**src/rtl/fifo_ctrl_v2.sv**
```systemverilog
// Show-ahead synchronous FIFO with occupancy count, threshold flags, flush and
// sticky overflow/underflow error flags.
module fifo_ctrl_v2 #(
    parameter int WIDTH    = 32,
    parameter int DEPTH    = 8,
    parameter int PTR_SIZE = 3,
    parameter int AF_LEVEL = 6,
    parameter int AE_LEVEL = 1
) (
    input  logic                clk,
    input  logic                rst,
    input  logic                flush,
    input  logic                wen,
    input  logic [WIDTH-1:0]    wData,
    input  logic                pop,
    output logic [WIDTH-1:0]    rData,
    output logic                isFull,
    output logic                isEmpty,
    output logic                almostFull,
    output logic                almostEmpty,
    output logic [PTR_SIZE:0]   count,
    output logic                overflow,
    output logic                underflow,
    input  logic                clrErr
);

    localparam logic [PTR_SIZE:0] AF_THR = (PTR_SIZE+1)'(AF_LEVEL);
    localparam logic [PTR_SIZE:0] AE_THR = (PTR_SIZE+1)'(AE_LEVEL);

    logic [PTR_SIZE:0]   w_stat_q, w_stat_d;
    logic [PTR_SIZE:0]   r_stat_q, r_stat_d;
    logic                ovf_q, ovf_d;
    logic                unf_q, unf_d;
    logic [WIDTH-1:0]    ram_q [DEPTH];

    logic [PTR_SIZE-1:0] w_ptr, r_ptr;
    logic                push_acc, pop_acc;
    logic                ovf_set, unf_set;

    assign w_ptr = w_stat_q[PTR_SIZE-1:0];
    assign r_ptr = r_stat_q[PTR_SIZE-1:0];

    // Equal low bits with differing wrap bits means the writer is a full lap ahead.
    assign isEmpty     = (w_stat_q == r_stat_q);
    assign isFull      = (w_ptr == r_ptr) && (w_stat_q[PTR_SIZE] != r_stat_q[PTR_SIZE]);
    assign count       = w_stat_q - r_stat_q;
    assign almostFull  = (count >= AF_THR);
    assign almostEmpty = (count <= AE_THR);
    assign overflow    = ovf_q;
    assign underflow   = unf_q;
    assign rData       = isEmpty ? '0 : ram_q[r_ptr];

    // A push into a full FIFO is safe when the head leaves on the same edge.
    always_comb begin
        push_acc = !flush && wen && (!isFull || pop);
        pop_acc  = !flush && pop && !isEmpty;
        ovf_set  = !flush && wen && !push_acc;
        unf_set  = !flush && pop && isEmpty;
    end

    always_comb begin
        w_stat_d = w_stat_q;
        r_stat_d = r_stat_q;
        if (flush) begin
            w_stat_d = '0;
            r_stat_d = '0;
        end else begin
            if (push_acc) w_stat_d = w_stat_q + 1'b1;
            if (pop_acc)  r_stat_d = r_stat_q + 1'b1;
        end
        ovf_d = (ovf_q && !clrErr) || ovf_set;
        unf_d = (unf_q && !clrErr) || unf_set;
    end

    always_ff @(posedge clk or negedge rst) begin
        if (!rst) begin
            w_stat_q <= '0;
            r_stat_q <= '0;
            ovf_q    <= 1'b0;
            unf_q    <= 1'b0;
        end else begin
            w_stat_q <= w_stat_d;
            r_stat_q <= r_stat_d;
            ovf_q    <= ovf_d;
            unf_q    <= unf_d;
        end
    end

    // Storage is deliberately not reset; the pointers alone define validity.
    always_ff @(posedge clk) begin
        if (push_acc) ram_q[w_ptr] <= wData;
    end

endmodule

```
**config.mk**
```make
export PLATFORM = ihp-sg13g2
export DESIGN_NAME = fifo_ctrl_v2
export DESIGN_NICKNAME = d
export VERILOG_FILES = /design/src/rtl/fifo_ctrl_v2.sv
export SDC_FILE = /design/constraint.sdc
export NUM_CORES = 1
export LEC_CHECK = 0
export ABC_AREA = 1
export BUFFER_PORTS_ARGS = -buffer_cell sg13g2_buf_2
export CAP_MARGIN = 20
export CORE_ASPECT_RATIO = 0.9
export CORE_UTILIZATION = 65
export CTS_CLUSTER_SIZE = 8
export DETAILED_ROUTE_END_ITERATION = 12
export PLACE_DENSITY = 0.88
export REMOVE_ABC_BUFFERS = 1
export SLEW_MARGIN = 40
export SYNTH_ARGS = -nofsm -noshare
export SYNTH_HDL_FRONTEND = slang
export SYNTH_SLANG_ARGS = --single-unit
```
**constraint.sdc**
```tcl
create_clock -name clk -period 2.5 [get_ports clk]
set_input_delay 0.125 -clock clk [delete_from_list [all_inputs] [get_ports clk]]
set_output_delay 0.125 -clock clk [all_outputs]
set_load 0.02 [all_outputs]
```
**After elaboration in Yosys (flattened, before gate mapping)**

Memories as Yosys holds them, arrays and structs flattened.
Cells that the tools add are included.

- Register bits after elaboration: 10
- Bits in writable memories: 256
- Input bits: 38
- Output and inout bits: 42
- Logic and storage cells: 39
- Memories kept: 1

- Add/sub/neg operators: 3
- Magnitude comparators: 2
- Eq/ne operators: 3
- Multiplexer cells: 7
- Reductions and logical operators: 19

Memory list:

| memory | words | width | rd ports | clocked after memory_dff | wr ports | line | text |
|---|---|---|---|---|---|---|---|
| ram_q | 8 | 32 | 1 | 0 | 1 | 34 | `logic [WIDTH-1:0] ram_q [DEPTH];` |

Operators with widths:

| cell | count |
|---|---|
| $mux W32 | 1 |
| $mux W4 | 4 |
| $logic_and A1 B1 Y1 | 9 |
| $add A4 B1 Y4 const B | 2 |
| $logic_not A1 Y1 | 5 |
| $eq A4 B4 Y1 | 1 |
| $ge A4 B3 Y1 const B | 1 |
| $le A4 B1 Y1 const B | 1 |
| $reduce_bool A2 Y1 | 2 |
| $sub A4 B4 Y4 | 1 |
| $eq A3 B3 Y1 | 1 |
| $logic_or A1 B1 Y1 | 3 |
| $mux W1 | 2 |
| $ne A1 B1 Y1 | 1 |

**Longest topological paths before layout**

Gate-level depths: netlist of the first run.

- Depth in word-level cells: 8
- Depth in mapped cells: 12
- Depth with buffers taken out: 8

**Worst setup path after synthesis of the first run**

OpenSTA, ideal clock, no wires.

- Kind: reg2out
- Start: register w_stat_q[0]
- End: output port almostEmpty
- Arrival time: 1078 ps
- Required time: 2375 ps
- Setup slack: 1297 ps
- Stages on the path, launching flop included: 9
- Path buffers: 1
- Cells stage by stage: dfrbpq_1 buf_4 inv_1 nand2_1 a21oi_1 o21ai_1 nand3_1 nand2_1 nor3_1

- Word-level cells in the longest chain between the ends: 2

Ends and longest elaborated chain:

| item | line | text |
|---|---|---|
| from (decl) | 30 | `logic [PTR_SIZE:0] w_stat_q, w_stat_d;` |
| from (signal assigned) | 82 | `w_stat_q <= w_stat_d;` |
| $sub A4 B4 Y4 | 46 | `assign count = w_stat_q - r_stat_q;` |
| net count[3] | 21 | `output logic [PTR_SIZE:0] count,` |
| $le A4 B1 Y1 | 48 | `assign almostEmpty = (count <= AE_THR);` |
| to (decl) | 20 | `output logic almostEmpty,` |

The timed path passes the listed nets, and every way through them passes these cells.

**Final worst setup path of the first run**

- Start: register r_stat_q[1]
- End: output port rData[15]

- Word-level cells in the longest chain between the ends: 2
- Elaborated cells between the ends (all ways): 3
- Classes of those cells: eq/ne (1); mux (1); memory (1)

Ends and longest elaborated chain:

| item | line | text |
|---|---|---|
| from (decl) | 31 | `logic [PTR_SIZE:0] r_stat_q, r_stat_d;` |
| from (signal assigned) | 83 | `r_stat_q <= r_stat_d;` |
| $mem_v2 Z8 W32 / $eq A4 B4 Y1 (equally long branches) | n/a |  |
| $mux W32 (*) | 51 | `assign rData = isEmpty ? '0 : ram_q[r_ptr];` |
| to (decl) | 16 | `output logic [WIDTH-1:0] rData,` |

Every way passes the cells marked *; elsewhere a longest branch is shown, timed or not.

==> results of run 1 <==
worst max-delay path, delay by kind of cell, from the launching register on:
kind / cells / cell delay [ps]
AND/OR/NAND/NOR: 2 / 520
buffers and inverters: 4 / 770
flip-flops: 1 / 250
AO/OA/AOI/OAI: 3 / 270
what timing repair did:
action / in CTS / in global routing
resized for setup: 0 / 0
hold endpoints to repair: 5 / 0
setup buffers: 0 / 0
hold buffers: 3 / 0
metrics by stage:
stage	utilization, %	instances	setup TNS [ps]	power (uW)
after CTS	78.7	2109	0	11900
after global routing	78.7	2109	0	12200
after detailed placement	73.1	2056	0	7940
after floorplan	-	1784	-482360	7390
after global placement	73.1	2056	0	7880
final	78.7	2109	0	11900
metal layers:
metal / vias to the layer above / GRT usage, % / share of wire [%]
Metal1: 6290 / - / -
Metal2: 5922 / 34.3 / 49
Metal3: 627 / 21.7 / 44
Metal4: 11 / 0.533 / 6.5
Metal5: - / 0 / 0.15
cells by family after synthesis:
group	after synthesis	synth area share [%]
DFF	266	51.9
AOI/OAI and AO/OA	261	9.52
buffers and inverters	255	8.56
muxes	24	1.73
other	1	0.0289
and+or+nand+nor	882	27.8
xor gates and xnor gates	8	0.463
synthesized netlist by cell type:
master | n | share of area, %
buf_4 | 9 | 0.52
nand2_1 | 497 | 14
buf_1 | 99 | 2.9
nand4_1 | 8 | 0.35
nor3_2 | 3 | 0.20
nor3_1 | 36 | 1.3
tiehi | 1 | 0.029
o21ai_1 | 134 | 4.8
xnor2_1 | 4 | 0.23
dfrbpq_1 | 266 | 52
buf_16 | 1 | 0.18
nand3_1 | 232 | 8.4
inv_1 | 87 | 1.9
nand2_2 | 1 | 0.043
xor2_1 | 4 | 0.23
mux2_1 | 24 | 1.7
nand2b_1 | 11 | 0.40
a22oi_1 | 13 | 0.56
nor2b_1 | 4 | 0.14
buf_8 | 17 | 1.6
nor2_1 | 90 | 2.6
buf_2 | 42 | 1.5
a21oi_1 | 114 | 4.1
registers in the layout, summed over array words and instances (netlist names):
name       flops
overflow       1
r_stat_q       4
ram_q        256
underflow      1
w_stat_q       4
power by group through the flow:
stage | Sequential (uW) | Clock, uW | Combinational [uW]
finish | 6590 | 3960 | 1380
detailed placement | 6620 | 0 | 1320
floorplan | 6580 | 0 | 811
global placement | 6600 | 0 | 1270
global route | 6620 | 4090 | 1520
CTS | 6580 | 3940 | 1360
path summary, 6_finish.rpt:
| path | from | slack (ps) | cells past startpoint | to |
|---|---|---|---|---|
| min in group asynchronous | rst | 370 | 2 | underflow |
| worst min register to register | ram_q[5][12] | 290 | 2 | ram_q[5][12] |
| worst min-delay path | pop | 40 | 3 | underflow |
| worst max register to register | r_stat_q[1] | 380 | 11 | ram_q[7][6] |
| max in group asynchronous | rst | 1810 | 3 | r_stat_q[2] |
| worst max-delay path | r_stat_q[1] | 250 | 9 | rData[15] |
area by class of cell:
type,count,area [sq um]
flip-flops and latches,266,13000
multi-input cells,1175,9920
clock buffers,50,2070
fillers,1500,7990
tie cells,256,1860
inverters,87,474
repair buffers,275,2200
==> metrics.md, run 1 <==
| Metric | Value |
|---|---|
| Status | complete, no violations |
| Max_cap viols | 0 |
| Pint | 9520 uW |
| Hold_ws | 43.2 ps |
| Core area | 37500 sq um |
| Drt pass-1 iters | 5 |
| Die Span X | 242 um |
| Die Span Y | 221 um |
| CTS Buf Count | 43 |
| Diodes inserted | 0 |
| CP peak stage delay | 430 ps |
| Yosys warnings | 1 |
| Nets | 2142 |
| CP most frequent cell | buf_2 |
| Vias per inst | 6.09 |
| DRC violation count after routing | 0 |
| CP Max Fanout | 8 |
| Synth unique cells | 23 |
| Power share of the clock group | 33.2% |
| Port buffer count | 79 |
| Slowest stage cell on the critical path | nor2_1 |
| H-tree levels | 3 |
| Final Cycle Share | 90.0% |
| Post-route cell area | 29500 sq um |
| RSZ-0062 raised after global routing | no |
| Register bit count reported by yosys | 266 |
| Peak supply drop | 0.00719 V |
| Initial antenna violation count | 0 |
| Most frequent cells in the layout | nand2_1, dfrbpq_1, tiehi |
| Post-DP Area | 27400 sq um |
| Max frequency | 0.445 GHz |
| WL final | 56300 um |
| Net Sw Power | 2410 uW |
| Sequential share of power | 55.2% |
| Sw Ratio | 20.2% |
| Worst min path class | input pin to flop |
| Root buffer cell | buf_8 |
| Boundary Pins | 80 |
| Metal3 wire length | 24700 um |
| CTS tree | done |
| Worst Setup Path Type | flop to output pin |
| Logic pwr share | 11.5% |
| Sequential share of the synthesized area | 51.9% |
| Metal4 wire length | 3680 um |
| GRT Overall Usage | 13.8% |
| Commonest non-fill, non-tap cell in the layout | nand2_1 |
| Clock Latency Late Sink | 310 ps |
| CP startpoint kind | flop |
| Cells after synthesis | 1697 |
| Vias in the first global route | 12600 |
| Worst-margin pin slew | 850 ps |
| Max-fanout violation count | 0 |
| Synth-to-Final Area Change | 17.7% |
| Pwr Density | 404 nW/um^2 |
| Die ar. | 53600 sq um |
| Clk slew on worst S/H paths | 30 ps |
| CP Capture Type | output pin |
| Post-place setup slack | 500 ps |
| Endpoints failing hold | 0 |
| First-pass GRT wire length | 88100 um |
| Largest net degree at the start of global routing | 9 |
| Share of layout cells above drive strength 1 | 6.92% |
| Final HPWL DP | 40800 um |
| Max-slew violations | 0 |
| Relative slew slack | 66.1% |
| CTS Buffer Depth | 3 |
| Placer Congestion | 0.477 |
| # Taps | 0 |
| Sequence of cells on the critical path | buf_1 -> nor2_1 -> buf_2 -> buf_2 -> o21ai_1 -> a21oi_1 -> nor2_1 -> a21oi_1 -> buf_2 |
| Initial Util | 66.9% |
| Setup ws final | 251 ps |
| Synthesized area per cell | 14.8 sq um |
| # clock sinks | 266 |
| Leak | 0.692 uW |
| Layout Skew | 6.36 ps |
| Vias | 12900 |
| Routed len/inst | 26.7 um |
| Overflow after GRT | 0 |
| Post-route ant nets | 0 |
| Min Tclk post-route | 2250 ps |
| Iter 0 DRT Violations | 949 |
| Setup Viol. Count Final | 0 |
| Mapped Area | 25100 sq um |
| Crit path DAT | 2120 ps |
| CP Data Required Time | 2380 ps |
| Wl on Metal2 | 27800 um |
| # rows | 48 |
(Power assumes the default switching activity.)
==> run 2, diff against run 1 <==
--- a/config.mk
+++ b/config.mk
@@ -6,12 +6,13 @@
 export NUM_CORES = 1
 export LEC_CHECK = 0
 export ABC_AREA = 1
-export BUFFER_PORTS_ARGS = -buffer_cell sg13g2_buf_2
+export BUFFER_PORTS_ARGS = -buffer_cell sg13g2_buf_4
 export CAP_MARGIN = 20
 export CORE_ASPECT_RATIO = 0.9
 export CORE_UTILIZATION = 65
 export CTS_CLUSTER_SIZE = 8
 export DETAILED_ROUTE_END_ITERATION = 12
+export HOLD_SLACK_MARGIN = 0.06
 export PLACE_DENSITY = 0.88
 export REMOVE_ABC_BUFFERS = 1
 export SLEW_MARGIN = 40
==> metrics.md, run 2 (synthesis results as in run 1) <==
| Metric | Value |
|---|---|
| Status | complete, no violations |
| Port buffer count | 79 (unchanged) |
| Overall Power | 12000 uW (+0.91%) |
| # rows | 48 (unchanged) |
| Die Span Y | 221 um (unchanged) |
| CP Data Required Time | 2380 ps (about the same) |
| Diodes inserted | 0 (unchanged) |
| Clock Latency Late Sink | 300 ps (about the same) |
| CP startpoint kind | flop |
| Post-CTS setup buffers | 0 (unchanged) |
| Core area | 37500 sq um (unchanged) |
| Max frequency | 0.463 GHz (+4.2%) |
| Most frequent cells in the layout | nand2_1, dfrbpq_1, tiehi |
| Boundary Pins | 80 (unchanged) |
| Largest net degree at the start of global routing | 9 (unchanged) |
| Post-route ant nets | 0 (unchanged) |
| Die ar. | 53600 sq um (unchanged) |
| Final Core Density | 81.2% (+2.5 points) |
| Layout Skew | 8.78 ps (+2.42 ps) |
| Setup ws final | 342 ps (+91.6 ps) |
| Final Cycle Share | 86.3% (-3.7 points) |
| Top reg by flops | ram_q |
| Setup Viol. Count Final | 0 (unchanged) |
| Max reg flops | 256 (unchanged) |
| Share of layout cells above drive strength 1 | 6.59% (-0.33 points) |
| Crit path DAT | 2030 ps (-90 ps) |
| Power share of the clock group | 32.7% (-0.5 points) |
| Relative slew slack | 67.2% (+1.1 points) |
| Max-fanout violation count | 0 (unchanged) |
| Vias in the first global route | 12600 (+0.13%) |
| Die Span X | 242 um (unchanged) |
| Worst-margin pin slew | 823 ps (-27.5 ps) |
| RSZ-0062 raised after global routing | no |
| Synth-to-Final Area Change | 21.5% |
| Worst min path class | input pin to flop |
| Net Sw Power | 2410 uW (+0.13%) |
| Clk slew on worst S/H paths | 30 ps (about the same) |
| # clock sinks | 266 (unchanged) |
| Post-CTS Hold Buffers | 37 (+34) |
| Drt pass-1 iters | 5 (unchanged) |
| Pwr Density | 395 nW/um^2 (-2.2%) |
| Initial antenna violation count | 0 (unchanged) |
| Vias | 13000 (+0.89%) |
| Final HPWL DP | 40100 um (-1.7%) |
| Worst Setup Path Type | flop to output pin |
| CTS tree | done |
| Peak supply drop | 0.00935 V (+30%) |
| # Taps | 0 (unchanged) |
| H-tree levels | 3 (unchanged) |
| Post-CTS sizing | 0 (unchanged) |
| Endpoints failing hold | 0 (unchanged) |
| CTS Buffer Depth | 3 (unchanged) |
| Nets | 2171 (+1.4%) |
| Post-DP Area | 27800 sq um (+1.4%) |
| Commonest non-fill, non-tap cell in the layout | nand2_1 |
| Root buffer cell | buf_8 |
| Leak | 0.661 uW (-4.5%) |
| Routed len/inst | 26.2 um (-1.8%) |
| First-pass GRT wire length | 88100 um (about the same) |
| Logic pwr share | 12.5% (+1.0 points) |
| Placer Congestion | 0.476 (-0.25%) |
| Max_cap viols | 0 (unchanged) |
| GRT Overall Usage | 13.8% (about the same) |
| Min Tclk post-route | 2160 ps (-91.6 ps) |
| Sw Ratio | 20.0% (-0.16 points) |
| Sequential share of power | 54.8% (-0.4 points) |
| Post-route cell area | 30500 sq um (+3.2%) |
| Pint | 9630 uW (+1.1%) |
| Initial Util | 66.9% (unchanged) |
| Largest regs | ram_q (256), r_stat_q (4), w_stat_q (4) |
| CP Capture Type | output pin |
| Post-place setup slack | 462 ps (-37.4 ps) |
| Overflow after GRT | 0 (unchanged) |
| Iter 0 DRT Violations | 968 (+2.0%) |
| WL final | 56000 um (-0.49%) |
| CTS Buf Count | 43 (unchanged) |
| Vias per inst | 6.06 (-0.48%) |
| CP Max Fanout | 8 (unchanged) |
| Max-slew violations | 0 (unchanged) |
| DRC violation count after routing | 0 (unchanged) |
==> run 2: final timing paths <==
kind	from	to	slack [ps]	cells past startpoint
max	r_stat_q[2]	rData[31]	340	10
min	pop	r_stat_q[3]	140	5
max reg2reg	r_stat_q[1]	ram_q[0][16]	400	9
min reg2reg	ram_q[2][17]	ram_q[2][17]	290	2
max in group asynchronous	rst	w_stat_q[2]	1840	3
min in group asynchronous	rst	r_stat_q[1]	380	2
==> run 2: critical path: stages (launching register included) <==
cell and delay [ps]:
dfrbpq_1 240, buf_1 170, buf_1 180, buf_1 190, buf_1 200, buf_1 200, o21ai_1 110, a21oi_1 90
o21ai_1 100, a21oi_1 120, buf_4 140
==> run 2: layout make-up <==
cell class | count | area, sq um
Clock buffer | 50 | 2070
Fill cell | 1416 | 7040
Inverter | 87 | 474
Multi-Input combinational cell | 1175 | 9920
Sequential cell | 266 | 13000
Tie cell | 256 | 1860
Timing Repair Buffer | 304 | 3140
==> run 2: routing by layer <==
layer,wire (um),vias up,global-route usage (%)
Metal1,-,6361,-
Metal2,27900,5925,35.0
Metal3,24200,670,21.2
Metal4,3890,8,0.475
Metal5,26,-,0
==> run 2: power by group through the flow <==
stage | Combinational [uW] | Sequential, uW | Clock, uW
2_1_floorplan | 811 | 6580 | 0
3_3_place_gp | 1360 | 6600 | 0
3_5_place_dp | 1410 | 6620 | 0
4_1_cts | 1480 | 6580 | 3930
5_1_grt | 1650 | 6620 | 4070
6_report | 1500 | 6590 | 3940
==> run 2: stage by stage <==
stage | instances | setup TNS (ps) | hold slack [ps]
after floorplan | 1784 | -482360 | 184
after global placement | 2051 | 0 | 278
after detailed placement | 2051 | 0 | 279
after CTS | 2138 | 0 | 114
after global routing | 2138 | 0 | 150
final | 2138 | 0 | 143
==> run 3, diff against run 2 <==
--- a/config.mk
+++ b/config.mk
@@ -6,11 +6,11 @@
 export NUM_CORES = 1
 export LEC_CHECK = 0
 export ABC_AREA = 1
-export BUFFER_PORTS_ARGS = -buffer_cell sg13g2_buf_4
+export BUFFER_PORTS_ARGS = -buffer_cell sg13g2_buf_2
 export CAP_MARGIN = 20
 export CORE_ASPECT_RATIO = 0.9
 export CORE_UTILIZATION = 65
-export CTS_CLUSTER_SIZE = 8
+export CTS_CLUSTER_SIZE = 4
 export DETAILED_ROUTE_END_ITERATION = 12
 export HOLD_SLACK_MARGIN = 0.06
 export PLACE_DENSITY = 0.88
==> metrics.md, run 3 (synthesis results as in run 1) <==
| Metric | Value |
|---|---|
| Status | finished, violations left |
| Violated checks | max-fanout violations |
| Final Cycle Share | 94.5% (+8.2 points) |
| Slowest stage cell on the critical path | dfrbpq_1 |
| Logic pwr share | 10.1% (-2.4 points) |
| Setup TNS | 0 ps (unchanged) |
| Placer Congestion | 0.477 (+0.25%) |
| Largest regs | ram_q (256), r_stat_q (4), w_stat_q (4) |
| Most frequent cells in the layout | nand2_1, dfrbpq_1, tiehi |
| Die Span X | 242 um (unchanged) |
| Initial Util | 66.9% (unchanged) |
| Clk slew on worst S/H paths | 20 ps (about the same) |
| Overall Power | 15900 uW (+32%) |
| Dpl cells | 2056 (+0.24%) |
| Crit path DAT | 2240 ps (+210 ps) |
| GRT Overall Usage | 19.5% (+5.7 points) |
| Layout Skew | 4.78 ps (-4.00 ps) |
| # Taps | 0 (unchanged) |
| Largest net degree at the start of global routing | 17 (+8) |
| Final HPWL DP | 40800 um (+1.7%) |
| Die ar. | 53600 sq um (unchanged) |
| Root buffer cell | buf_8 |
| CP Data Required Time | 2380 ps (about the same) |
| Drt pass-1 iters | 5 (unchanged) |
| Nets | 2218 (+2.2%) |
| Die Span Y | 221 um (unchanged) |
| Hold_ws | 269 ps (+125 ps) |
| Routed len/inst | 36.2 um (+38%) |
| CP most frequent cell | buf_1 |
| Net Sw Power | 3400 uW (+41%) |
| Core area | 37500 sq um (unchanged) |
| Setup ws final | 138 ps (-204 ps) |
| Pwr Density | 490 nW/um^2 (+24%) |
| Setup Viol. Count Final | 0 (unchanged) |
| Max-fanout violation count | 1 (+1) |
| Commonest non-fill, non-tap cell in the layout | nand2_1 |
| Synth-to-Final Area Change | 29.2% |
| # clock sinks | 266 (unchanged) |
| Port buffer count | 79 (unchanged) |
| Max-slew violations | 0 (unchanged) |
| Overflow after GRT | 0 (unchanged) |
| Worst Setup Path Type | flop to output pin |
| Worst min path class | input pin to async pin |
| Initial antenna violation count | 0 (unchanged) |
| Fillcell total | 1041 (-26%) |
| Power share of the clock group | 48.1% (+15 points) |
| Worst-margin pin slew | 828 ps (+5.61 ps) |
| Max_cap viols | 0 (unchanged) |
| Endpoints failing hold | 0 (unchanged) |
| Max frequency | 0.423 GHz (-8.6%) |
| WL final | 79400 um (+42%) |
| CP startpoint kind | flop |
| Final cell count without fillers | 2192 (+2.5%) |
| H-tree levels | 4 (+1) |
| Sw Ratio | 21.3% (+1.3 points) |
| Leak | 0.645 uW (-2.4%) |
| RSZ-0062 raised after global routing | no |
| Max reg flops | 256 (unchanged) |
| Top reg by flops | ram_q |
| Clock Latency Late Sink | 400 ps (+100 ps) |
| Peak supply drop | 0.0159 V (+70%) |
| Pint | 12500 uW (+30%) |
| Relative slew slack | 67.0% (-0.22 points) |
| Post-route ant nets | 0 (unchanged) |
| Vias | 15800 (+22%) |
| CTS Buffer Depth | 3 (unchanged) |
| Boundary Pins | 80 (unchanged) |
| Post-place setup slack | 500 ps (+37.4 ps) |
| Diodes inserted | 0 (unchanged) |
| CTS Buf Count | 84 (+95%) |
| CP peak stage delay | 270 ps (+30 ps) |
| Vias per inst | 7.21 (+19%) |
| Sequence of cells on the critical path | buf_1 -> buf_1 -> buf_1 -> buf_2 -> nor2_1 -> nor3_1 -> o21ai_1 -> a21oi_1 -> buf_2 |
| Min Tclk post-route | 2360 ps (+204 ps) |
| First-pass GRT wire length | 118000 um (+34%) |
| CTS tree | done |
| Share of layout cells above drive strength 1 | 9.17% (+2.6 points) |
| # rows | 48 (unchanged) |
| CP Capture Type | output pin |
| DRC violation count after routing | 0 (unchanged) |
| CP Max Fanout | 8 (unchanged) |
| Sequential share of power | 41.8% (-13 points) |
| Iter 0 DRT Violations | 2301 (+140%) |
| Vias in the first global route | 15000 (+19%) |
==> run 3: cell types whose count changed in the layout (fill, tap and decap cells not counted), sizes merged <==
cell	change
buf	+52
dlygate4sd3	+1
inv	+1
==> run 3: final timing paths <==
| path | slack [ps] | start | cells after the start | to |
|---|---|---|---|---|
| setup / recovery | 140 | r_stat_q[2] | 9 | rData[18] |
| hold / removal | 270 | rst | 2 | overflow |
| setup reg to reg | 300 | r_stat_q[1] | 9 | ram_q[3][10] |
| hold reg to reg | 290 | ram_q[2][4] | 2 | ram_q[2][4] |
| max in group asynchronous | 1910 | rst | 3 | r_stat_q[1] |
| min in group clk | 270 | flush | 3 | r_stat_q[1] |
==> run 3: critical path, delay by kind of cell, from the launching register on <==
kind                   cells  cell delay, ps
DFF                        1             270
AOI/OAI and AO/OA          2             220
buffers and inverters      5            1110
and+or+nand+nor            2             220
==> run 3: area by class of cell <==
class / count / area (sq um) / area share [%]
Tie cell: 256 / 1860 / 5.73
Inverter: 87 / 474 / 1.46
Multi-Input combinational cell: 1175 / 9920 / 30.6
Clock inverter: 1 / 7.26 / 0.0224
Clock buffer: 97 / 4380 / 13.5
Sequential cell: 266 / 13000 / 40.2
Timing Repair Buffer: 310 / 2780 / 8.56
==> run 3: power groups by stage <==
| stage | Clock, uW | Sequential [uW] | Combinational, uW |
|---|---|---|---|
| after floorplan | 0 | 6580 | 811 |
| after global routing | 7780 | 6660 | 1720 |
| after detailed placement | 0 | 6620 | 1320 |
| final | 7650 | 6650 | 1600 |
| after global placement | 0 | 6600 | 1270 |
| after CTS | 7530 | 6610 | 1490 |
==> run 3: stage by stage <==
stage	instance area, sq um	util, %
finish	32400	86.4
global route	32400	86.4
CTS	32400	86.4
detailed placement	27400	73.1
global placement	27400	73.1
floorplan	25300	-
==> run 3: what timing repair did <==
item,in CTS,in global routing
hold buffers,38,0
hold endpoints to repair,265,0
setup buffers,0,0
endpoints found under the setup margin,0,11
resized for setup,0,7
==> run 3: metal layers <==
layer	GRT usage [%]	wire, um	vias up
Metal4	6.99	15700	127
Metal5	0.0845	763	-
Metal2	47.5	32900	7202
Metal1	-	-	6462
Metal3	26.4	30000	2024
